This design was run with a modified .lib file in place of the original IHP SG13G2 PDK's. Gate delays, capacitances and power were changed (see the excerpt below), so these are not the results of the original IHP SG13G2. The PDK's .lef, .gds and wire RC files are unchanged.

**config.mk**
```make
export PLATFORM = ihp-sg13g2
export DESIGN_NAME = spi_reg_master
export DESIGN_NICKNAME = d
export VERILOG_FILES = /design/src/rtl/spi_reg_master_pkg.sv /design/src/rtl/spi_reg_master.sv
export SDC_FILE = /design/constraint.sdc
export NUM_CORES = 1
export LEC_CHECK = 0
export BUFFER_PORTS_ARGS = -buffer_cell sg13g2_buf_2
export CAP_MARGIN = 20
export CORE_MARGIN = 17
export CORE_UTILIZATION = 40
export DETAILED_ROUTE_END_ITERATION = 8
export LIB_FILES = /design/modified/sg13g2_stdcell_typ_1p20V_25C.lib
export PLACE_DENSITY_LB_ADDON = 0.1
export SETUP_SLACK_MARGIN = 0.3
export SYNTH_ARGS = -nofsm -noshare
export SYNTH_HDL_FRONTEND = slang
export SYNTH_SLANG_ARGS = --single-unit
```
**constraint.sdc**
```tcl
create_clock -name clk -period 1.5 [get_ports clk]
set_clock_uncertainty 0.1 [all_clocks]
set_input_delay 0.3 -clock clk [delete_from_list [all_inputs] [get_ports clk]]
set_output_delay 0.3 -clock clk [all_outputs]
set_load 0.02 [all_outputs]
```
**src/rtl/spi_reg_master_pkg.sv**
```systemverilog
// Shared SPI register-link definitions: command codes, payload lengths, the
// cmd -> payload-length lookup and the frame packer. Both the master and the
// receiver use this package, so the frame format is defined in one place.
//
// Contents:
//   CMD_*       4-bit register command codes
//   LEN_*       payload lengths in bits
//   cmd_len     payload length for a command code
//   frame_bits  total frame length (command nibble + payload)
//   pack_frame  left-aligned frame image, first bit to send in the MSB
//   state_e     master FSM state encoding
package spi_reg_master_pkg;

  localparam int unsigned CMD_W     = 4;
  localparam int unsigned DATA_W    = 24;
  localparam int unsigned FRAME_MAX = CMD_W + DATA_W;

  localparam logic [3:0] CMD_SELFX   = 4'd0;
  localparam logic [3:0] CMD_SELFY   = 4'd1;
  localparam logic [3:0] CMD_SELFZ   = 4'd2;
  localparam logic [3:0] CMD_OTHERXY = 4'd3;
  localparam logic [3:0] CMD_SELFW   = 4'd4;
  localparam logic [3:0] CMD_LOAD    = 4'd5;
  localparam logic [3:0] CMD_COLOR   = 4'd6;
  localparam logic [3:0] CMD_WIDE0   = 4'd7;
  localparam logic [3:0] CMD_WIDE1   = 4'd8;
  localparam logic [3:0] CMD_WIDE2   = 4'd9;
  localparam logic [3:0] CMD_WIDE3   = 4'd10;

  localparam logic [4:0] LEN_1  = 5'd1;
  localparam logic [4:0] LEN_6  = 5'd6;
  localparam logic [4:0] LEN_12 = 5'd12;
  localparam logic [4:0] LEN_16 = 5'd16;
  localparam logic [4:0] LEN_24 = 5'd24;

  typedef enum logic [2:0] {
    StIdle,
    StSetup,
    StHigh,
    StLow,
    StTail,
    StGap
  } state_e;

  // Codes 11..15 are framing-only: a single payload bit (data[0]) follows.
  function automatic logic [4:0] cmd_len(input logic [3:0] c);
    logic [4:0] len;
    case (c)
      CMD_SELFX, CMD_SELFY, CMD_SELFZ, CMD_SELFW:     len = LEN_6;
      CMD_OTHERXY:                                    len = LEN_12;
      CMD_LOAD:                                       len = LEN_1;
      CMD_COLOR:                                      len = LEN_16;
      CMD_WIDE0, CMD_WIDE1, CMD_WIDE2, CMD_WIDE3:     len = LEN_24;
      default:                                        len = LEN_1;
    endcase
    return len;
  endfunction

  function automatic logic [4:0] frame_bits(input logic [3:0] c);
    return 5'(CMD_W) + cmd_len(c);
  endfunction

  // Payload is right-aligned on input; only data[len-1:0] is kept and moved up
  // to sit directly below the command nibble.
  function automatic logic [FRAME_MAX-1:0] pack_frame(input logic [3:0]  c,
                                                      input logic [23:0] d);
    logic [4:0]  len;
    logic [23:0] mask;
    logic [23:0] body;
    len  = cmd_len(c);
    mask = (24'd1 << len) - 24'd1;
    body = (d & mask) << (5'd24 - len);
    return {c, body};
  endfunction

endpackage

```
**src/rtl/spi_reg_master.sv**
```systemverilog
// SPI mode-0 register-write master. Accepts a 4-bit command plus right-aligned
// payload, and shifts out cmd[3:0] then data[LEN-1:0] MSB first, with a trailing
// half-period before SS_N rises and an enforced inter-frame gap.
//
// Parameters:
//   CLK_DIV     clk cycles per SCLK half-period (3..255)
//   GAP_CYCLES  clk cycles SS_N stays high between frames (3..255)
// Ports:
//   clk, reset            clock, synchronous active-high reset
//   cmd_valid/cmd_ready   command handshake; cmd/data captured on acceptance
//   cmd, data             command code and right-aligned payload
//   busy                  high whenever the FSM is not idle
//   done                  one-cycle pulse on the first cycle after the gap
//   o_sclk/o_ss_n/o_mosi  SPI outputs
// Build option:
//   SPI_REG_MASTER_PENDING_EN  adds a one-entry command slot so a new command can
//                              be accepted while a frame is in flight.
module spi_reg_master
  import spi_reg_master_pkg::*;
#(
  parameter int unsigned CLK_DIV    = 4,
  parameter int unsigned GAP_CYCLES = 4
) (
  input  logic        clk,
  input  logic        reset,
  input  logic        cmd_valid,
  output logic        cmd_ready,
  input  logic [3:0]  cmd,
  input  logic [23:0] data,
  output logic        busy,
  output logic        done,
  output logic        o_sclk,
  output logic        o_ss_n,
  output logic        o_mosi
);

  localparam logic [7:0] DivReload = 8'(CLK_DIV - 1);
  localparam logic [7:0] GapReload = 8'(GAP_CYCLES - 1);

  state_e                state_q, state_d;
  logic [7:0]            phase_q, phase_d;
  // Bits still to send after the one currently on MOSI.
  logic [4:0]            bits_q, bits_d;
  logic [FRAME_MAX-1:0]  shift_q, shift_d;
  logic                  done_q, done_d;

  logic                  accept;
  logic                  phase_end;
  logic                  launch;
  logic [3:0]            launch_cmd;
  logic [23:0]           launch_data;

`ifdef SPI_REG_MASTER_PENDING_EN
  logic                  slot_full_q, slot_full_d;
  logic [3:0]            slot_cmd_q, slot_cmd_d;
  logic [23:0]           slot_data_q, slot_data_d;

  assign cmd_ready = (state_q == StIdle) || !slot_full_q;
`else
  assign cmd_ready = (state_q == StIdle);
`endif

  assign accept    = cmd_valid && cmd_ready;
  assign phase_end = (phase_q == 8'd0);

  always_comb begin
    state_d     = state_q;
    phase_d     = phase_q;
    bits_d      = bits_q;
    shift_d     = shift_q;
    done_d      = 1'b0;
    launch      = 1'b0;
    launch_cmd  = cmd;
    launch_data = data;
`ifdef SPI_REG_MASTER_PENDING_EN
    slot_full_d = slot_full_q;
    slot_cmd_d  = slot_cmd_q;
    slot_data_d = slot_data_q;
`endif

    unique case (state_q)
      StIdle: begin
        if (accept) launch = 1'b1;
      end
      StSetup: begin
        if (phase_end) begin
          state_d = StHigh;
          phase_d = DivReload;
        end else begin
          phase_d = phase_q - 8'd1;
        end
      end
      StHigh: begin
        if (phase_end) begin
          phase_d = DivReload;
          if (bits_q == 5'd0) begin
            // Last bit: hold MOSI through a trailing low half-period.
            state_d = StTail;
          end else begin
            state_d = StLow;
            bits_d  = bits_q - 5'd1;
            shift_d = shift_q << 1;
          end
        end else begin
          phase_d = phase_q - 8'd1;
        end
      end
      StLow: begin
        if (phase_end) begin
          state_d = StHigh;
          phase_d = DivReload;
        end else begin
          phase_d = phase_q - 8'd1;
        end
      end
      StTail: begin
        if (phase_end) begin
          state_d = StGap;
          phase_d = GapReload;
        end else begin
          phase_d = phase_q - 8'd1;
        end
      end
      StGap: begin
        if (phase_end) begin
          done_d  = 1'b1;
          state_d = StIdle;
`ifdef SPI_REG_MASTER_PENDING_EN
          if (slot_full_q) begin
            launch      = 1'b1;
            launch_cmd  = slot_cmd_q;
            launch_data = slot_data_q;
            slot_full_d = 1'b0;
          end else if (accept) begin
            // Empty slot and a command arriving right now: start it directly.
            launch = 1'b1;
          end
`endif
        end else begin
          phase_d = phase_q - 8'd1;
        end
      end
      default: state_d = StIdle;
    endcase

    if (launch) begin
      state_d = StSetup;
      phase_d = DivReload;
      shift_d = pack_frame(launch_cmd, launch_data);
      bits_d  = frame_bits(launch_cmd) - 5'd1;
    end

`ifdef SPI_REG_MASTER_PENDING_EN
    // An accepted command that did not launch must have arrived while busy.
    if (accept && !launch) begin
      slot_full_d = 1'b1;
      slot_cmd_d  = cmd;
      slot_data_d = data;
    end
`endif
  end

  always_ff @(posedge clk) begin
    if (reset) begin
      state_q <= StIdle;
      phase_q <= 8'd0;
      bits_q  <= 5'd0;
      shift_q <= '0;
      done_q  <= 1'b0;
    end else begin
      state_q <= state_d;
      phase_q <= phase_d;
      bits_q  <= bits_d;
      shift_q <= shift_d;
      done_q  <= done_d;
    end
  end

`ifdef SPI_REG_MASTER_PENDING_EN
  always_ff @(posedge clk) begin
    if (reset) begin
      slot_full_q <= 1'b0;
      slot_cmd_q  <= 4'd0;
      slot_data_q <= 24'd0;
    end else begin
      slot_full_q <= slot_full_d;
      slot_cmd_q  <= slot_cmd_d;
      slot_data_q <= slot_data_d;
    end
  end
`endif

  logic in_frame;
  assign in_frame = (state_q == StSetup) || (state_q == StHigh) ||
                    (state_q == StLow)   || (state_q == StTail);

  assign o_ss_n = !in_frame;
  assign o_sclk = (state_q == StHigh);
  assign o_mosi = in_frame ? shift_q[FRAME_MAX-1] : 1'b0;
  assign busy   = (state_q != StIdle);
  assign done   = done_q;

endmodule

```
**ihp-sg13g2_excerpts/config.mk**
```make
# From ihp-sg13g2/config.mk (excerpt)
# The design's config.mk overrides what is set with ?=.
export DONT_USE_CELLS += \
sg13g2_lgcp_1 \
sg13g2_sighold \
sg13g2_slgcp_1 \
sg13g2_dfrbp_2
export MIN_ROUTING_LAYER    ?= Metal2
export MAX_ROUTING_LAYER    ?= Metal5
```
**ihp-sg13g2_excerpts/tech.lef**
```lef
# From ihp-sg13g2/lef/sg13g2_tech.lef (excerpt)
LAYER Metal2
  TYPE ROUTING ;
  DIRECTION VERTICAL ;
  PITCH 0.48 ;
  WIDTH 0.20 ;
END Metal2
LAYER Metal3
  TYPE ROUTING ;
  DIRECTION HORIZONTAL ;
  PITCH 0.42 ;
  WIDTH 0.20 ;
END Metal3
LAYER Metal4
  TYPE ROUTING ;
  DIRECTION VERTICAL ;
  PITCH 0.48 ;
  WIDTH 0.20 ;
END Metal4
LAYER Metal5
  TYPE ROUTING ;
  DIRECTION HORIZONTAL ;
  PITCH 0.42 ;
  WIDTH 0.20 ;
END Metal5
# From ihp-sg13g2/lef/sg13g2_stdcell.lef (excerpt)
SITE CoreSite
  CLASS CORE ;
  SIZE 0.48 BY 3.78 ;
END CoreSite
```
**ihp-sg13g2_excerpts/setRC.tcl**
```tcl
# From ihp-sg13g2/setRC.tcl (excerpt)
# Resistance in kohm and capacitance in pF, per um of wire. Final timing uses extracted values instead.
set_layer_rc -layer Metal2 -resistance 2.53519E-03 -capacitance 1.69121E-04
set_layer_rc -layer Metal3 -resistance 1.54329E-03 -capacitance 1.82832E-04
set_layer_rc -layer Metal4 -resistance 6.31424E-04 -capacitance 1.66454E-04
set_layer_rc -layer Metal5 -resistance 6.84051E-04 -capacitance 8.57431E-05
set_wire_rc -signal -resistance 2.07259E-03 -capacitance 1.73072E-04
set_wire_rc -clock -resistance 2.48603E-03 -capacitance 1.44812E-04
```
**ihp-sg13g2_excerpts/modified/cells.lib**
```liberty
/* modified .lib (not the original values) */
/* Excerpt of the modified library that the flow read. It holds, for a selection of cell families,
   the type with the most total area after synthesis of run 1. It also covers part of the worst
   setup path after synthesis of run 1. Delay tables are given for some arcs of that path, cut to
   the rows and columns near its slews and loads. Where several tables fit an arc's edges, the
   slowest sets its delay; tables that set no delay on this path are left out. The other tables are
   samples, cut to their first index points. Everything else is left out. */
/* /design/modified/sg13g2_stdcell_typ_1p20V_25C.lib (modified) */
library (sg13g2_stdcell_typ_1p20V_25C) {
  delay_model : table_lookup;
  capacitive_load_unit (1,pf);
  leakage_power_unit : "1pW";
  time_unit : "1ns";
  voltage_unit : "1V";
  nom_voltage : 1.2;
  power_lut_template (POWER_7x7ds1) {
    variable_1 : input_transition_time;
    variable_2 : total_output_net_capacitance;
  }
  lu_table_template (TIMING_DELAY_7x7ds1) {
    variable_1 : input_net_transition;
    variable_2 : total_output_net_capacitance;
  }
  power_lut_template (passive_POWER_7x1ds1) {
    variable_1 : input_transition_time;
  }
  cell (sg13g2_a221oi_1) {
    area : 14.5152;
    cell_leakage_power : 61.5638;
    pin (Y) {
      direction : "output";
      function : "!((A1*A2)+(B1*B2)+C1)";
      max_capacitance : 0.3;
      timing () {
        related_pin : "A1";
        timing_sense : negative_unate;
        timing_type : combinational;
        when : "(A2 * !B1 * !B2 * !C1)";
        cell_fall (TIMING_DELAY_7x7ds1) {
          index_1 ("0.0966, 0.174");
          index_2 ("0.001, 0.0234");
          values ( \
            "0.0489612, 0.108373", \
            "0.0625626, 0.129932" \
          );
        }
      }
      internal_power () {
        related_pin : "C1";
        rise_power (POWER_7x7ds1) {
          index_1 ("0.0186, 0.0966, 0.174");
          index_2 ("0.001, 0.0234");
          values ( \
            "0.00405965, 0.00440003", \
            "0.00390357, 0.0041397", \
            "0.0040502, 0.00414509" \
          );
        }
      }
    }
    pin (A1) {
      direction : "input";
      capacitance : 0.00350053;
    }
    pin (A2) {
      direction : "input";
      capacitance : 0.00354291;
    }
    pin (B1) {
      direction : "input";
      capacitance : 0.00345095;
    }
    pin (B2) {
      direction : "input";
      capacitance : 0.0035643;
    }
    pin (C1) {
      direction : "input";
      capacitance : 0.00336996;
    }
  }
  cell (sg13g2_and2_1) {
    area : 9.072;
    cell_leakage_power : 57.7962;
    pin (X) {
      direction : "output";
      function : "(A*B)";
      max_capacitance : 0.3;
      timing () {
        related_pin : "A";
        timing_sense : positive_unate;
        timing_type : combinational;
        cell_rise (TIMING_DELAY_7x7ds1) {
          index_1 ("0.0186, 0.0966, 0.174");
          index_2 ("0.001, 0.0234");
          values ( \
            "0.0364636, 0.0742951", \
            "0.054168, 0.0925348", \
            "0.065786, 0.104607" \
          );
        }
      }
    }
    pin (A) {
      direction : "input";
      capacitance : 0.0033816;
    }
    pin (B) {
      direction : "input";
      capacitance : 0.00337304;
    }
  }
  cell (sg13g2_buf_1) {
    area : 7.2576;
    cell_leakage_power : 67.2934;
    pin (X) {
      direction : "output";
      function : "A";
      max_capacitance : 0.3;
    }
    pin (A) {
      direction : "input";
      capacitance : 0.00224076;
    }
  }
  cell (sg13g2_buf_4) {
    area : 14.5152;
    pin (X) {
      direction : "output";
      function : "A";
      max_capacitance : 1.2;
      timing () {
        related_pin : "A";
        timing_sense : positive_unate;
        timing_type : combinational;
        cell_rise (TIMING_DELAY_7x7ds1) {
          index_1 ("0.0186, 0.0966");
          index_2 ("0.001, 0.0936");
          values ( \
            "0.0496039, 0.10253", \
            "0.0787934, 0.132548" \
          );
        }
      }
    }
    pin (A) {
      direction : "input";
      capacitance : 0.00366513;
    }
  }
  cell (sg13g2_dfrbpq_1) {
    area : 48.9888;
    cell_leakage_power : 352.256;
    pin (Q) {
      direction : "output";
      function : "IQ";
      max_capacitance : 0.3;
      timing () {
        related_pin : "CLK";
        timing_sense : non_unate;
        timing_type : rising_edge;
        cell_rise (TIMING_DELAY_7x7ds1) {
          index_1 ("0.0186, 0.0966");
          index_2 ("0.001, 0.0234, 0.039");
          values ( \
            "0.0984766, 0.13958, 0.166869", \
            "0.122146, 0.163612, 0.190974" \
          );
        }
      }
    }
    pin (CLK) {
      direction : "input";
      capacitance : 0.00357289;
      internal_power () {
        rise_power (passive_POWER_7x1ds1) {
          index_1 ("0.0186, 0.0966");
          values ( \
            "0.0124829, 0.0120464" \
          );
        }
      }
    }
    pin (D) {
      direction : "input";
      capacitance : 0.00183131;
    }
    pin (RESET_B) {
      direction : "input";
      capacitance : 0.00656179;
    }
    ff (IQ,IQN) {
      clear : "RESET_B'";
      clocked_on : "CLK";
      next_state : "D";
    }
  }
  cell (sg13g2_inv_1) {
    area : 5.4432;
    cell_leakage_power : 40.322;
    pin (Y) {
      direction : "output";
      function : "!(A)";
      max_capacitance : 0.3;
      timing () {
        related_pin : "A";
        timing_sense : negative_unate;
        timing_type : combinational;
        cell_rise (TIMING_DELAY_7x7ds1) {
          index_1 ("0.0186, 0.0966, 0.174");
          index_2 ("0.001, 0.0234");
          values ( \
            "0.0127501, 0.0526361", \
            "0.0246967, 0.078975", \
            "0.0306648, 0.0998386" \
          );
        }
      }
    }
    pin (A) {
      direction : "input";
      capacitance : 0.00378503;
    }
  }
  cell (sg13g2_mux2_1) {
    area : 18.144;
    cell_leakage_power : 105.926;
    pin (X) {
      direction : "output";
      function : "(!S*A0)+(S*A1)";
      max_capacitance : 0.3;
      timing () {
        related_pin : "A0";
        timing_sense : positive_unate;
        timing_type : combinational;
        cell_rise (TIMING_DELAY_7x7ds1) {
          index_1 ("0.0186, 0.0966, 0.174");
          index_2 ("0.001, 0.0234");
          values ( \
            "0.0637652, 0.120764", \
            "0.0924288, 0.149696", \
            "0.111934, 0.169922" \
          );
        }
      }
    }
    pin (A0) {
      direction : "input";
      capacitance : 0.00266933;
    }
    pin (A1) {
      direction : "input";
      capacitance : 0.00276923;
    }
    pin (S) {
      direction : "input";
      capacitance : 0.0048483;
    }
  }
  cell (sg13g2_nand2_1) {
    area : 7.2576;
    cell_leakage_power : 30.0609;
    pin (Y) {
      direction : "output";
      function : "!(A*B)";
      max_capacitance : 0.3;
      timing () {
        related_pin : "A";
        timing_sense : negative_unate;
        timing_type : combinational;
        cell_rise (TIMING_DELAY_7x7ds1) {
          index_1 ("0.0186, 0.0966, 0.174");
          index_2 ("0.001, 0.0234");
          values ( \
            "0.0172657, 0.0660138", \
            "0.0332163, 0.0984299", \
            "0.0411763, 0.124114" \
          );
        }
      }
    }
    pin (A) {
      direction : "input";
      capacitance : 0.00334768;
    }
    pin (B) {
      direction : "input";
      capacitance : 0.00345462;
    }
  }
  cell (sg13g2_nor2_1) {
    area : 7.2576;
    pin (Y) {
      direction : "output";
      function : "!(A+B)";
      max_capacitance : 0.3;
      timing () {
        related_pin : "B";
        timing_sense : negative_unate;
        timing_type : combinational;
        cell_rise (TIMING_DELAY_7x7ds1) {
          index_1 ("0.0186, 0.0966, 0.174");
          index_2 ("0.001, 0.0234");
          values ( \
            "0.0343804, 0.162847", \
            "0.0565688, 0.197092", \
            "0.068554, 0.229356" \
          );
        }
      }
    }
    pin (A) {
      direction : "input";
      capacitance : 0.0040441;
    }
    pin (B) {
      direction : "input";
      capacitance : 0.00388235;
    }
  }
  cell (sg13g2_nor2b_1) {
    area : 9.072;
    pin (Y) {
      direction : "output";
      function : "!(A+!B_N)";
      max_capacitance : 0.3;
      timing () {
        related_pin : "B_N";
        timing_sense : positive_unate;
        timing_type : combinational;
        cell_rise (TIMING_DELAY_7x7ds1) {
          index_1 ("0.0186, 0.0966, 0.174");
          index_2 ("0.001, 0.0234");
          values ( \
            "0.0697339, 0.197103", \
            "0.102266, 0.229875", \
            "0.123179, 0.250964" \
          );
        }
      }
    }
    pin (A) {
      direction : "input";
      capacitance : 0.00388823;
    }
    pin (B_N) {
      direction : "input";
      capacitance : 0.00301369;
    }
  }
  cell (sg13g2_nor3_1) {
    area : 9.072;
    cell_leakage_power : 51.3454;
    pin (Y) {
      direction : "output";
      function : "!(A+B+C)";
      max_capacitance : 0.3;
    }
    pin (A) {
      direction : "input";
      capacitance : 0.0040046;
    }
    pin (B) {
      direction : "input";
      capacitance : 0.00401961;
    }
    pin (C) {
      direction : "input";
      capacitance : 0.00385535;
    }
  }
  cell (sg13g2_o21ai_1) {
    area : 9.072;
    cell_leakage_power : 69.652;
    pin (Y) {
      direction : "output";
      function : "!((A1+A2)*B1)";
      max_capacitance : 0.3;
      timing () {
        related_pin : "A1";
        timing_sense : negative_unate;
        timing_type : combinational;
        cell_rise (TIMING_DELAY_7x7ds1) {
          index_1 ("0.0186, 0.0966, 0.174");
          index_2 ("0.001, 0.0234");
          values ( \
            "0.0634994, 0.212446", \
            "0.0905809, 0.24323", \
            "0.10819, 0.269577" \
          );
        }
      }
      internal_power () {
        related_pin : "B1";
        rise_power (POWER_7x7ds1) {
          index_1 ("0.0186, 0.0966");
          index_2 ("0.001, 0.0234");
          values ( \
            "0.00212315, 0.002767", \
            "0.00193088, 0.00247109" \
          );
        }
      }
    }
    pin (A1) {
      direction : "input";
      capacitance : 0.00401214;
    }
    pin (A2) {
      direction : "input";
      capacitance : 0.00397531;
    }
    pin (B1) {
      direction : "input";
      capacitance : 0.00381946;
    }
  }
  cell (sg13g2_or2_1) {
    area : 9.072;
    cell_leakage_power : 45.958;
    pin (X) {
      direction : "output";
      function : "(A+B)";
      max_capacitance : 0.3;
      timing () {
        related_pin : "A";
        timing_sense : positive_unate;
        timing_type : combinational;
        cell_rise (TIMING_DELAY_7x7ds1) {
          index_1 ("0.0186, 0.0966");
          index_2 ("0.001, 0.0234");
          values ( \
            "0.0326927, 0.0709578", \
            "0.0542476, 0.0928162" \
          );
        }
      }
    }
    pin (A) {
      direction : "input";
      capacitance : 0.00261688;
    }
    pin (B) {
      direction : "input";
      capacitance : 0.00243495;
    }
  }
  cell (sg13g2_tiehi) {
    area : 7.2576;
    cell_leakage_power : 29.033;
    pin (L_HI) {
      direction : "output";
      function : "1";
    }
  }
  cell (sg13g2_xnor2_1) {
    area : 14.5152;
    cell_leakage_power : 109.07;
    pin (Y) {
      direction : "output";
      function : "!(A^B)";
      max_capacitance : 0.3;
      timing () {
        related_pin : "A";
        timing_sense : non_unate;
        timing_type : combinational;
        cell_rise (TIMING_DELAY_7x7ds1) {
          index_1 ("0.0186, 0.0966, 0.174");
          index_2 ("0.001, 0.0234");
          values ( \
            "0.0407971, 0.139811", \
            "0.0614534, 0.163937", \
            "0.0742854, 0.184775" \
          );
        }
      }
    }
    pin (A) {
      direction : "input";
      capacitance : 0.00820781;
    }
    pin (B) {
      direction : "input";
      capacitance : 0.00742893;
    }
  }
}
```
# results with the modified .lib
The excerpt's cells in the synthesized netlist of run 1 --
Cells by type:
- dfrbpq_1 | number 45, total area 2204.5 sq um
- a221oi_1 | number 34, total area 493.5 sq um
- o21ai_1 | number 32, total area 290.3 sq um
- nor3_1 | number 29, total area 263.1 sq um
- and2_1 | number 26, total area 235.9 sq um
- nor2_1 | number 31, total area 225.0 sq um
- mux2_1 | number 8, total area 145.2 sq um
- buf_1 | number 19, total area 137.9 sq um
- nand2_1 | number 15, total area 108.9 sq um
- nor2b_1 | number 10, total area 90.7 sq um
- inv_1 | number 14, total area 76.2 sq um
- buf_4 | number 5, total area 72.6 sq um
- xnor2_1 | number 4, total area 58.1 sq um
- or2_1 | number 4, total area 36.3 sq um
- tiehi | number 1, total area 7.3 sq um
- types not in the excerpt (17) | number 118, total area 1267.4 sq um
- total | number 395, total area 5712.7 sq um

Worst setup path after synthesis of run 1, arc by arc --
Ideal clock, no wire load.
Start of the path: path type input to register, arrival at the input port 0.3000 ns
Arc by arc:
- buf_4 | pins A to X, transitions rise to rise, slew at the input 0.0000 ns, output load 0.0322 pF, arc delay 0.0604 ns, output arrival 0.3604 ns
- nor2b_1 | pins B_N to Y, transitions rise to rise, slew at the input 0.0337 ns, output load 0.0231 pF, arc delay 0.2017 ns, output arrival 0.5621 ns
- nor2_1 | pins B to Y, transitions rise to fall, slew at the input 0.1991 ns, output load 0.0038 pF, arc delay 0.0679 ns, output arrival 0.6300 ns
- nor2_1 | pins B to Y, transitions fall to rise, slew at the input 0.0529 ns, output load 0.0180 pF, arc delay 0.1459 ns, output arrival 0.7759 ns
- a221oi_1 | pins A1 to Y, transitions rise to fall, slew at the input 0.1664 ns, output load 0.0076 pF, arc delay 0.0809 ns, output arrival 0.8568 ns
- nor4_2 | pins B to Y, transitions fall to rise, slew at the input 0.0643 ns, output load 0.0018 pF, arc delay 0.1224 ns, output arrival 0.9792 ns
At the end point: arrival 0.9792 ns, data required time 1.3152 ns, slack 0.3360 ns

# results with the modified .lib
==> metrics.md, run 1 <==
| Metric | Value |
|---|---|
| Critical path's top delay family | `buffers and inverters` |
| Tap Cells | `0` |
| DRT antenna net count | `0` |
| Critical Path Slowest Stage Cell | `dfrbpq_1` |
| Vias | `3,272` |
| Static Leak | `0.239 uW` |
| Final Hold Fails | `0` |
| Clock slew at reported path FFs | `0.03 ns` |
| Metal2 Routed Length | `6210 um` |
| Count of different cell masters after synthesis | `32` |
| Register area share after synthesis | `0.386` |
| RSZ-0062 raised after global routing | `no` |
| Worst EP arrival | `0.73 ns` |
| CTS tree | `built` |
| Grt ovf | `0` |
| Setup Viol. Count Final | `0` |
| Fmax | `886 MHz` |
| Clock Sinks | `45` |
| Rows | `31` |
| Top cells by area, synth | `dfrbpq_1 39%, a221oi_1 8.6%, a21oi_1 5.9%, o21ai_1 5.1%, nor3_1 4.6%` |
| Hold Crit Class | `register to register` |
| Clk Latency, worst-skew pair | `0.16 ns` |
| Largest net degree at the start of global routing | `9` |
| Full die area | `23,600 sq um` |
| Crit share post-route | `0.752` |
| Maximum level of the CTS H-tree | `3` |
| CORE AREA | `13,900 sq um` |
| CP Cell Sequence | `buf_2, nor2_2, xnor2_1, nor2_1, buf_2` |
| TritonCTS buffer count | `9` |
| Routed len/inst | `25.9 um` |
| Synthesis-stage register bit count | `45` |
| First-pass GRT wire length | `20,700 um` |
| PD cells | `525 nW/um^2` |
| Clock Tree Buf Depth | `2` |
| Warnings, synthesis | `1` |
| Area growth from synthesis to layout | `17.7%` |
| Max_cap viols | `0` |
| Initial DRC Count | `165` |
| Ys flop type | `dfrbpq_1` |
| Yosys top cell by area | `dfrbpq_1` |
| DR WL Metal3 | `6430 um` |
| Pre-CTS setup slack | `0.214 ns` |
| Share of the synthesized area in the top cell type | `0.386` |
| Final worst setup slack | `0.372 ns` |
| Syn Area/Cell | `14.5 sq um` |
| Post-synthesis cell area | `5710 sq um` |
| Initial Utilization | `0.410` |
| Top Ports | `37` |
| Post-DP HPWL | `10,600 um` |
| WP data required | `1.10 ns` |
| WS Path Type | `register to output port` |
| Initial antenna violation count | `0` |
| Highest-count cells in the layout ignoring fill and taps | `53 x buf_1, 45 x tiehi, 44 x dfrbpq_1` |
| Crit end category | `output port` |
| Die Y | `154 um` |
| Cell mode on critical path | `buf_2` |
| Cts hold-fix bufs | `0` |
| Max-fanout violation count | `0` |
| Metal4 wire len | `734 um` |
| Port Buffers | `36` |
| Die X-Extent | `154 um` |
| CP max FO | `8` |
| Vias per cell | `6.34` |
| Outcome | `finished clean` |
| Peak supply drop | `8.21 mV` |
| Routability cong. | `0.575` |
| Vias in the first global route | `3,328` |
| Layout cell share with drive strength beyond 1 | `0.134` |
| GRT Total Usage | `0.0771` |
| Slew margin rel. | `0.910` |
| Syn Inst Count | `395` |
| Setup_tns | `0 ns` |
| Detailed-route DRC error count | `0` |
| N_diodes | `0` |
| Slew @ Worst Pin | `0.225 ns` |
| Commonest non-fill, non-tap cell in the layout | `buf_1` |
| Delay of the slowest critical-path stage | `0.13 ns` |
| Crit start category | `register` |
| Max-slew violations | `0` |
| WP buf/inv | `2` |
| Final Routed Wirelength | `13,400 um` |
| Drt pass-1 iters | `5` |
| Post-route minimum period | `1.13 ns` |
| CTS root buffer | `buf_4` |
| Nets | `546` |
repair_timing:
item | in CTS | in global routing
pin swaps | 0 | 7
gates resized for setup | 2 | 7
endpoints found under the setup margin | 11 | 33
hold endpoints to repair | 0 | 0
setup buffers | 2 | 10
synth_stat cells (2+ instances only):
master and count:
buf_1 19, nand3b_1 3, nor4_1 7, nor4_2 3, a21oi_1 37, buf_8 2
buf_4 5, nand2b_1 7, mux2_1 8, inv_1 14, nor3_1 29, o21ai_1 32
a22oi_1 22, dfrbpq_1 45, nor3_2 2, nand2_1 15, nor2_1 31, buf_2 7
and2_1 26, a221oi_1 34, nand3_1 12, nor2_2 2, or2_1 4, nor2b_1 10
a21o_1 4, xnor2_1 4, and3_1 6
metrics by stage:
step | util | power, uW | instance area (sq um) | cells | hold WS (ns)
floorplan | - | 2670 | 6030 | 439 | 0.0723
global placement | 0.460 | 2890 | 6420 | 492 | 0.0821
detailed placement | 0.460 | 2890 | 6420 | 492 | 0.0842
CTS | 0.474 | 3510 | 6620 | 506 | 0.0906
global route | 0.482 | 3700 | 6720 | 516 | 0.0918
finish | 0.482 | 3530 | 6720 | 516 | 0.0882
path summary, 6_finish.rpt:
kind,endpoint,from,cells after the start,slack [ns]
setup / recovery,o_mosi,state_q[0]$_SDFFE_PP0P_,5,0.37
hold / removal,shift_q[14]$_SDFFE_PP0P_,shift_q[14]$_SDFFE_PP0P_,2,0.09
setup reg to reg,bits_q[3]$_SDFFE_PP0P_,phase_q[3]$_SDFFE_PP0P_,6,0.41
hold reg to reg,shift_q[14]$_SDFFE_PP0P_,shift_q[14]$_SDFFE_PP0P_,2,0.09
worst reg2reg max path, stage delays in order, from the launching register on:
cell and delay (ns):
dfrbpq_1 0.16, nor4_2 0.16, and3_1 0.10, and3_1 0.13
buf_1 0.14, a221oi_1 0.07, nor4_1 0.15
report_power, final:
part | internal [uW] | switching, uW | total (uW)
logic | 316 | 498 | 813
clock network | 303 | 308 | 612
registers | 2030 | 72.0 | 2100
total | 2650 | 878 | 3530
cell families (layout without fill, tap and decap cells):
logic type | Yosys count | after routing | share of synthesized area
compound gates | 129 | 129 | 0.247
simple gates | 160 | 160 | 0.260
other cells | 1 | 45 | 0.00127
mux | 8 | 8 | 0.0254
flops | 45 | 45 | 0.386
buf+inv | 48 | 125 | 0.0708
xor+xnor | 4 | 4 | 0.0102
state kept, by name, summed over array words and instances (netlist names):
register  cells
bits_q        5
state_q       3
shift_q      28
done          1
phase_q       8
cell type report:
type / count / area [sq um]
multi-input cells: 301 / 3120
repair buffers: 98 / 813
fillers: 887 / 7230
clock buffers: 12 / 174
flip-flops and latches: 45 / 2210
inverters: 15 / 83.5
tie cells: 45 / 327
per-layer routing:
layer   part of all wire  global-route usage  up-vias
Metal5                 0                   0        -
Metal4             0.055             0.00678        0
Metal3              0.48               0.132      105
Metal2              0.46               0.175     1472
Metal1                 -                   -     1695
Power figures use the tool's default switching activity.
==> inputs of run 2 (changes only) <==
==> constraint.sdc (replaced) <==
create_clock -name clk -period 1.05 [get_ports clk]
set_clock_uncertainty 0.1 [all_clocks]
set_input_delay 0.21 -clock clk [delete_from_list [all_inputs] [get_ports clk]]
set_output_delay 0.21 -clock clk [all_outputs]
set_load 0.02 [all_outputs]
# results with the modified .lib
==> run 2 against run 1 <==
Compared with the run above: flip-flop and latch count unchanged; routed wire length increased by 13%; sequential power increased by 43%; utilization increased by 11 points; largest cell class unchanged; largest power group unchanged; final area increased by 22%; highest routed layer is now Metal5.
==> metrics.md, run 2 (same netlist as run 1, synthesis figures left out) <==
| Metric | Value |
|---|---|
| Final Hold Fails | `0 (unchanged)` |
| Hold Path End | `phase_q[7]$_SDFFE_PP0P_ (was shift_q[14]$_SDFFE_PP0P_)` |
| N_diodes | `0 (unchanged)` |
| Layout cell share with drive strength beyond 1 | `0.295 (was 0.134)` |
| Post-DP HPWL | `11,100 um (was 10,600 um)` |
| Placed Area | `6850 sq um (was 6420 sq um)` |
| Initial antenna violation count | `0 (unchanged)` |
| WP buf/inv | `4 (was 2)` |
| Vias per cell | `6.09 (was 6.34)` |
| Peak supply drop | `7.03 mV (was 8.21 mV)` |
| Tap Cells | `0 (unchanged)` |
| R2R depth | `9 (was 6)` |
| Setup_tns | `0 ns (unchanged)` |
| Cts hold-fix bufs | `0 (unchanged)` |
| Vias in the first global route | `3,674 (was 3,328)` |
| Final core area utilization | `0.588 (was 0.482)` |
| Nets | `637 (was 546)` |
| Final Instance Area | `8210 sq um (was 6720 sq um)` |
| Slew margin rel. | `0.917 (was 0.910)` |
| Worst setup path startpoint | `bits_q[1]$_SDFFE_PP0P_ (was state_q[0]$_SDFFE_PP0P_)` |
| Static Leak | `0.212 uW (was 0.239 uW)` |
| TritonCTS buffer count | `9 (unchanged)` |
| Vias | `3,722 (was 3,272)` |
| Detailed-route DRC error count | `0 (unchanged)` |
| Hold Crit Class | `register to register (unchanged)` |
| Clock slew at reported path FFs | `0.04 ns (was 0.03 ns)` |
| Max-slew violations | `0 (unchanged)` |
| Area growth from synthesis to layout | `43.6% (was 17.7%)` |
| CP Cell Sequence | `nor4_2, nand2b_1, buf_1, buf_1, and3_2, buf_8, buf_8, a221oi_1, nor3_2 (was buf_2, nor2_2, xnor2_1, nor2_1, buf_2)` |
| Final Routed Wirelength | `15,100 um (was 13,400 um)` |
| Max-fanout violation count | `0 (unchanged)` |
| FF-to-FF setup slack | `0.02 ns (was 0.41 ns)` |
| Worst hold stages | `1 (was 2)` |
| Maximum level of the CTS H-tree | `3 (unchanged)` |
| WP data required | `1.03 ns (was 1.10 ns)` |
| Top Ports | `37 (unchanged)` |
| Crit end category | `register (was output port)` |
| WS Path Type | `register to register (was register to output port)` |
| GRT Total Usage | `0.0860 (was 0.0771)` |
| Rows | `31 (unchanged)` |
| CORE AREA | `13,900 sq um (unchanged)` |
| Critical R2R Capture | `shift_q[12]$_SDFFE_PP0P_ (was bits_q[3]$_SDFFE_PP0P_)` |
| Critical Path Slowest Stage Cell | `nor4_2 (was dfrbpq_1)` |
| Routed len/inst | `24.7 um (was 25.9 um)` |
| Routability cong. | `0.534 (was 0.575)` |
| Port Buffers | `36 (unchanged)` |
| Commonest non-fill, non-tap cell in the layout | `buf_1 (unchanged)` |
| Post-route minimum period | `1.03 ns` |
| Outcome | `finished clean (unchanged)` |
| Slew @ Worst Pin | `0.208 ns (was 0.225 ns)` |
| Regs by FF count | `shift_q (28), phase_q (8), bits_q (5) (unchanged)` |
| RR Startpoint | `bits_q[1]$_SDFFE_PP0P_ (was phase_q[3]$_SDFFE_PP0P_)` |
| PD cells | `691 nW/um^2 (was 525 nW/um^2)` |
| Die X-Extent | `154 um (unchanged)` |
| Metal4 wire len | `679 um (was 734 um)` |
| Fmax | `975 MHz` |
| CTS root buffer | `buf_4 (unchanged)` |
| Full die area | `23,600 sq um (unchanged)` |
| DR WL Metal3 | `6330 um (was 6430 um)` |
| Worst hold start | `phase_q[7]$_SDFFE_PP0P_ (was shift_q[14]$_SDFFE_PP0P_)` |
| First-pass GRT wire length | `23,500 um (was 20,700 um)` |
| Fill cell count | `777 (was 887)` |
| Final worst setup slack | `0.0245 ns (was 0.372 ns)` |
| Initial DRC Count | `388 (was 165)` |
| RSZ-0062 raised after global routing | `yes (was no)` |
| Clock Tree Buf Depth | `2 (unchanged)` |
| Pre-CTS setup slack | `-0.0274 ns (was 0.214 ns)` |
| Largest net degree at the start of global routing | `9 (unchanged)` |
| Drt pass-1 iters | `5 (unchanged)` |
| Tot Pwr | `5670 uW (was 3530 uW)` |
| Metal2 Routed Length | `8070 um (was 6210 um)` |
| Clk Latency, worst-skew pair | `0.15 ns (was 0.16 ns)` |
| Crit start category | `register (unchanged)` |
| CP max FO | `7 (was 8)` |
| Crit share post-route | `0.977` |
| Grt ovf | `0 (unchanged)` |
| Clock Sinks | `45 (unchanged)` |
| Worst EP arrival | `1.00 ns (was 0.73 ns)` |
| Die Y | `154 um (unchanged)` |
| Max_cap viols | `0 (unchanged)` |
| Critical path's top delay family | `simple AND/OR/NAND/NOR gates (was buffers and inverters)` |
| Largest Register | `shift_q (unchanged)` |
| Max reg flops | `28 (unchanged)` |
| CTS tree | `built (unchanged)` |
| DRT antenna net count | `0 (unchanged)` |
| Setup Viol. Count Final | `0 (unchanged)` |
| Highest-count cells in the layout ignoring fill and taps | `96 x buf_1, 66 x buf_2, 45 x tiehi (was 53 x buf_1, 45 x tiehi, 44 x dfrbpq_1)` |
| Delay of the slowest critical-path stage | `0.16 ns (was 0.13 ns)` |
| Initial Utilization | `0.410 (unchanged)` |
==> run 2: changes by cell type in the layout (fill, tap and decap cells not counted), sizes merged <==
| cell | delta |
|---|---|
| buf | +93 |
| inv | +2 |
==> run 2: worst max path at each step <==
stage | end | slack, ns | cells past startpoint
final | shift_q[12]$_SDFFE_PP0P_ | 0.02 | 9
after detailed placement | shift_q[6]$_SDFFE_PP0P_ | -0.03 | 8
after global routing | shift_q[12]$_SDFFE_PP0P_ | -0.03 | 9
after global placement | shift_q[4]$_SDFFE_PP0P_ | 0.0001 | 7
after CTS | shift_q[23]$_SDFFE_PP0P_ | 0.08 | 8
after floorplan | shift_q[4]$_SDFFE_PP0P_ | 0.05 | 8
==> run 2: layout make-up <==
type / instances / area [sq um] / area share
Clock inverter: 2 / 10.9 / 0.00133
Clock buffer: 14 / 174 / 0.0212
Sequential cell: 45 / 2220 / 0.271
Multi-Input combinational cell: 301 / 3390 / 0.413
Timing Repair Buffer: 189 / 1990 / 0.243
Tie cell: 45 / 327 / 0.0398
Inverter: 15 / 87.1 / 0.0106
==> run 2: power by group <==
| part | total, uW | switching, uW | internal, uW |
|---|---|---|---|
| Sequential | 3010 | 96.5 | 2910 |
| Combinational | 1790 | 909 | 885 |
| Clock | 871 | 458 | 413 |
==> run 2: repair_timing <==
action                     4_1_cts  5_1_grt
setup endpoints to repair       50       50
setup buffers                   40       29
pin swaps                       31       33
resized for setup               71       34
==> run 2: stage by stage <==
step | std cells | hold WS, ns
after global placement | 526 | 0.0861
after detailed placement | 526 | 0.0852
after global routing | 611 | 0.0717
after CTS | 582 | 0.0826
after floorplan | 439 | 0.0723
final | 611 | 0.0899
==> run 2: metal layers <==
metal	vias up	GRT usage	part of all wire
Metal2	1705	0.230	0.54
Metal5	-	0	0.00027
Metal4	2	0	0.045
Metal3	130	0.126	0.42
Metal1	1885	-	-
==> inputs of run 3 (changes only) <==
--- a/config.mk
+++ b/config.mk
@@ -5,6 +5,7 @@
 export SDC_FILE = /design/constraint.sdc
 export NUM_CORES = 1
 export LEC_CHECK = 0
+export ABC_AREA = 1
 export BUFFER_PORTS_ARGS = -buffer_cell sg13g2_buf_2
 export CAP_MARGIN = 20
 export CORE_MARGIN = 17
# results with the modified .lib
==> run 3 against run 2 <==
Compared with the run above: count of clock-buffer cells in the layout decreased by 2; largest power group is now combinational logic; critical path type unchanged; via count decreased by 2.1%; die area increased by 1.5%; worst hold slack got worse by 0.0035 ns; flip-flop and latch count unchanged; register-to-register slack improved by 0.02 ns; first-iteration DRC count decreased by 36%; synthesized area increased by 2.0%; critical endpoint is now shift_q[27]$_SDFFE_PP0P_.
==> metrics.md, run 3 <==
| Metric | Value |
|---|---|
| Initial Utilization | `0.414 (was 0.410)` |
| TritonCTS buffer count | `9 (unchanged)` |
| Rows | `31 (unchanged)` |
| Die X-Extent | `155 um (was 154 um)` |
| Initial DRC Count | `249 (was 388)` |
| Full die area | `23,900 sq um (was 23,600 sq um)` |
| Slew margin rel. | `0.922 (was 0.917)` |
| NetSw | `2730 uW (was 1460 uW)` |
| Delay of the slowest critical-path stage | `0.12 ns (was 0.16 ns)` |
| Highest-count cells in the layout ignoring fill and taps | `85 x inv_1, 78 x buf_1, 71 x a21oi_2 (was 96 x buf_1, 66 x buf_2, 45 x tiehi)` |
| Crit start category | `register (unchanged)` |
| Hold Crit Class | `input port to register (was register to register)` |
| Combinational fraction of design power | `0.494 (was 0.316)` |
| CTS tree | `built (unchanged)` |
| WP data required | `1.04 ns (was 1.03 ns)` |
| First-pass GRT wire length | `22,200 um (was 23,500 um)` |
| Syn Inst Count | `476 (was 395)` |
| GRT Total Usage | `0.0797 (was 0.0860)` |
| Routed len/inst | `21.0 um (was 24.7 um)` |
| WS Path Type | `register to register (unchanged)` |
| Synthesis-stage register bit count | `45 (unchanged)` |
| Tap Cells | `0 (unchanged)` |
| WP buf/inv | `6 (was 4)` |
| N_diodes | `0 (unchanged)` |
| CORE AREA | `14,100 sq um (was 13,900 sq um)` |
| Most common cell in the synthesized netlist | `a21oi_1 (was dfrbpq_1)` |
| Nets | `713 (was 637)` |
| Yosys top cell by area | `dfrbpq_1 (unchanged)` |
| Die Y | `155 um (was 154 um)` |
| Max reg flops | `28 (unchanged)` |
| Area growth from synthesis to layout | `51.9% (was 43.6%)` |
| Drt pass-1 iters | `4 (was 5)` |
| Clock Sinks | `45 (unchanged)` |
| Grt ovf | `0 (unchanged)` |
| CP Cell Sequence | `nor2_2, inv_2, nor3_2, buf_1, a21oi_2, nand3_1, nand2_2, buf_1, buf_1, buf_1, buf_1, a21o_1, a21oi_2 (was nor4_2, nand2b_1, buf_1, buf_1, and3_2, buf_8, buf_8, a221oi_1, nor3_2)` |
| Routability cong. | `0.474 (was 0.534)` |
| Register area share after synthesis | `0.378 (was 0.386)` |
| Register share of total power | `0.399 (was 0.530)` |
| Critical path's top delay family | `buffers and inverters (was simple AND/OR/NAND/NOR gates)` |
| Vias | `3,642 (was 3,722)` |
| Clk pwr share | `0.107 (was 0.154)` |
| Final Routed Wirelength | `14,400 um (was 15,100 um)` |
| Critical Path Slowest Stage Cell | `dfrbpq_2 (was nor4_2)` |
| CP max FO | `2 (was 7)` |
| Largest net degree at the start of global routing | `9 (unchanged)` |
| Count of different cell masters after synthesis | `31 (was 32)` |
| PD cells | `954 nW/um^2 (was 691 nW/um^2)` |
| Top Ports | `37 (unchanged)` |
| Max-slew violations | `0 (unchanged)` |
| RR Startpoint | `bits_q[0]$_SDFFE_PP0P_ (was bits_q[1]$_SDFFE_PP0P_)` |
| Cell mode on critical path | `buf_1` |
| Worst hold start | `reset (was phase_q[7]$_SDFFE_PP0P_)` |
| Port Buffers | `36 (unchanged)` |
| Top cells by count, synth | `113 x a21oi_1, 102 x inv_1, 59 x nand2_1 (was 45 x dfrbpq_1, 37 x a21oi_1, 34 x a221oi_1)` |
| Clock slew at reported path FFs | `0.04 ns (about the same)` |
| Switch share | `0.324 (was 0.258)` |
| Regs by FF count | `shift_q (28), phase_q (8), bits_q (5) (unchanged)` |
| Crit end category | `register (unchanged)` |
| CTS root buffer | `buf_4 (unchanged)` |
| Internal | `5710 uW (was 4210 uW)` |
| Maximum level of the CTS H-tree | `3 (unchanged)` |
| Peak supply drop | `27.4 mV (was 7.03 mV)` |
| Vias per cell | `5.33 (was 6.09)` |
| Cts hold-fix bufs | `0 (unchanged)` |
| Max-fanout violation count | `0 (unchanged)` |
| Worst setup path startpoint | `bits_q[0]$_SDFFE_PP0P_ (was bits_q[1]$_SDFFE_PP0P_)` |
| Initial antenna violation count | `0 (unchanged)` |
| Outcome | `finished clean (unchanged)` |
| Syn Area/Cell | `12.2 sq um (was 14.5 sq um)` |
| Ys flop type | `dfrbpq_1 (unchanged)` |
| Setup_tns | `0 ns (unchanged)` |
| Vias in the first global route | `3,630 (was 3,674)` |
| Detailed-route DRC error count | `0 (unchanged)` |
| Static Leak | `0.204 uW (was 0.212 uW)` |
| Share of the synthesized area in the top cell type | `0.378 (was 0.386)` |
| Post-route minimum period | `1.01 ns (was 1.03 ns)` |
| Final Hold Fails | `0 (unchanged)` |
| Worst EP arrival | `1.00 ns (about the same)` |
| Max_cap viols | `0 (unchanged)` |
| Slew @ Worst Pin | `0.195 ns (was 0.208 ns)` |
| DRT antenna net count | `0 (unchanged)` |
| Layout cell share with drive strength beyond 1 | `0.395 (was 0.295)` |
| Clk Latency, worst-skew pair | `0.16 ns (was 0.15 ns)` |
| Post-synthesis cell area | `5830 sq um (was 5710 sq um)` |
| Clock Tree Buf Depth | `2 (unchanged)` |
| Warnings, synthesis | `1 (unchanged)` |
| Worst hold slack | `0.0864 ns (was 0.0899 ns)` |
| Largest Register | `shift_q (unchanged)` |
| Fmax | `993 MHz (was 975 MHz)` |
| RSZ-0062 raised after global routing | `yes (unchanged)` |
| Crit share post-route | `0.959 (was 0.977)` |
| Top cells by area, synth | `dfrbpq_1 38%, a21oi_1 18%, inv_1 9.5%, nand2_1 7.4%, nor2_1 4.1% (was dfrbpq_1 39%, a221oi_1 8.6%, a21oi_1 5.9%, o21ai_1 5.1%, nor3_1 4.6%)` |
| Setup Viol. Count Final | `0 (unchanged)` |
| Commonest non-fill, non-tap cell in the layout | `inv_1 (was buf_1)` |
| Post-DP HPWL | `10,200 um (was 11,100 um)` |
| Fill cell count | `745 (was 777)` |
run 3: final cells by class:
class | instances | area, sq um | area share
clock buffer | 12 | 174 | 0.0197
inverter | 109 | 675 | 0.0762
multi-input combinational | 298 | 3210 | 0.363
sequential | 45 | 2220 | 0.250
tie | 45 | 327 | 0.0369
timing repair buffer | 174 | 2250 | 0.254
run 3: worst paths after layout:
check,end,slack [ns],cells past startpoint
min,bits_q[1]$_SDFFE_PP0P_,0.09,2
max,shift_q[27]$_SDFFE_PP0P_,0.04,13
min reg2reg,shift_q[0]$_SDFFE_PP0P_,0.09,2
max reg2reg,shift_q[27]$_SDFFE_PP0P_,0.04,13
run 3: per-stage QoR:
step | total power (uW) | setup slack (ns) | utilization | cells | instance area (sq um)
2_1_floorplan | 5280 | 0.0870 | - | 520 | 6460
3_3_place_gp | 5680 | -0.000233 | 0.493 | 605 | 6940
3_5_place_dp | 5710 | -0.0134 | 0.493 | 605 | 6940
4_1_cts | 7750 | 0.113 | 0.591 | 667 | 8320
5_1_grt | 8890 | 0.0183 | 0.630 | 683 | 8850
6_report | 8440 | 0.0427 | 0.630 | 683 | 8850
run 3: repair_timing:
| item | in CTS | in global routing |
|---|---|---|
| pin swaps | 33 | 34 |
| setup buffers | 50 | 16 |
| resized for setup | 109 | 73 |
| endpoints found under the setup margin | 50 | 50 |
run 3: power groups by stage:
| stage | Clock (uW) | Sequential [uW] | Combinational [uW] |
|---|---|---|---|
| floorplan | 0 | 3340 | 1930 |
| CTS | 918 | 3350 | 3480 |
| global route | 999 | 3390 | 4500 |
| global placement | 0 | 3370 | 2310 |
| finish | 904 | 3370 | 4170 |
| detailed placement | 0 | 3380 | 2330 |
run 3: kinds of logic (layout without fill, tap and decap cells):
family,count (synthesis),count (layout),synth area share
AOI/OAI and AO/OA,153,153,0.251
xor gates and xnor gates,1,1,0.00249
buffers and inverters,132,295,0.159
DFF,45,45,0.378
other,1,45,0.00125
and+or+nand+nor,144,144,0.208
run 3: metal layers:
layer | global-route usage | routed length (um) | part of all wire | up-vias
Metal1 | - | - | - | 1923
Metal3 | 0.119 | 5890 | 0.41 | 117
Metal4 | 0.00133 | 792 | 0.055 | 0
Metal2 | 0.210 | 7690 | 0.53 | 1602
Metal5 | 0 | 0 | 0 | -
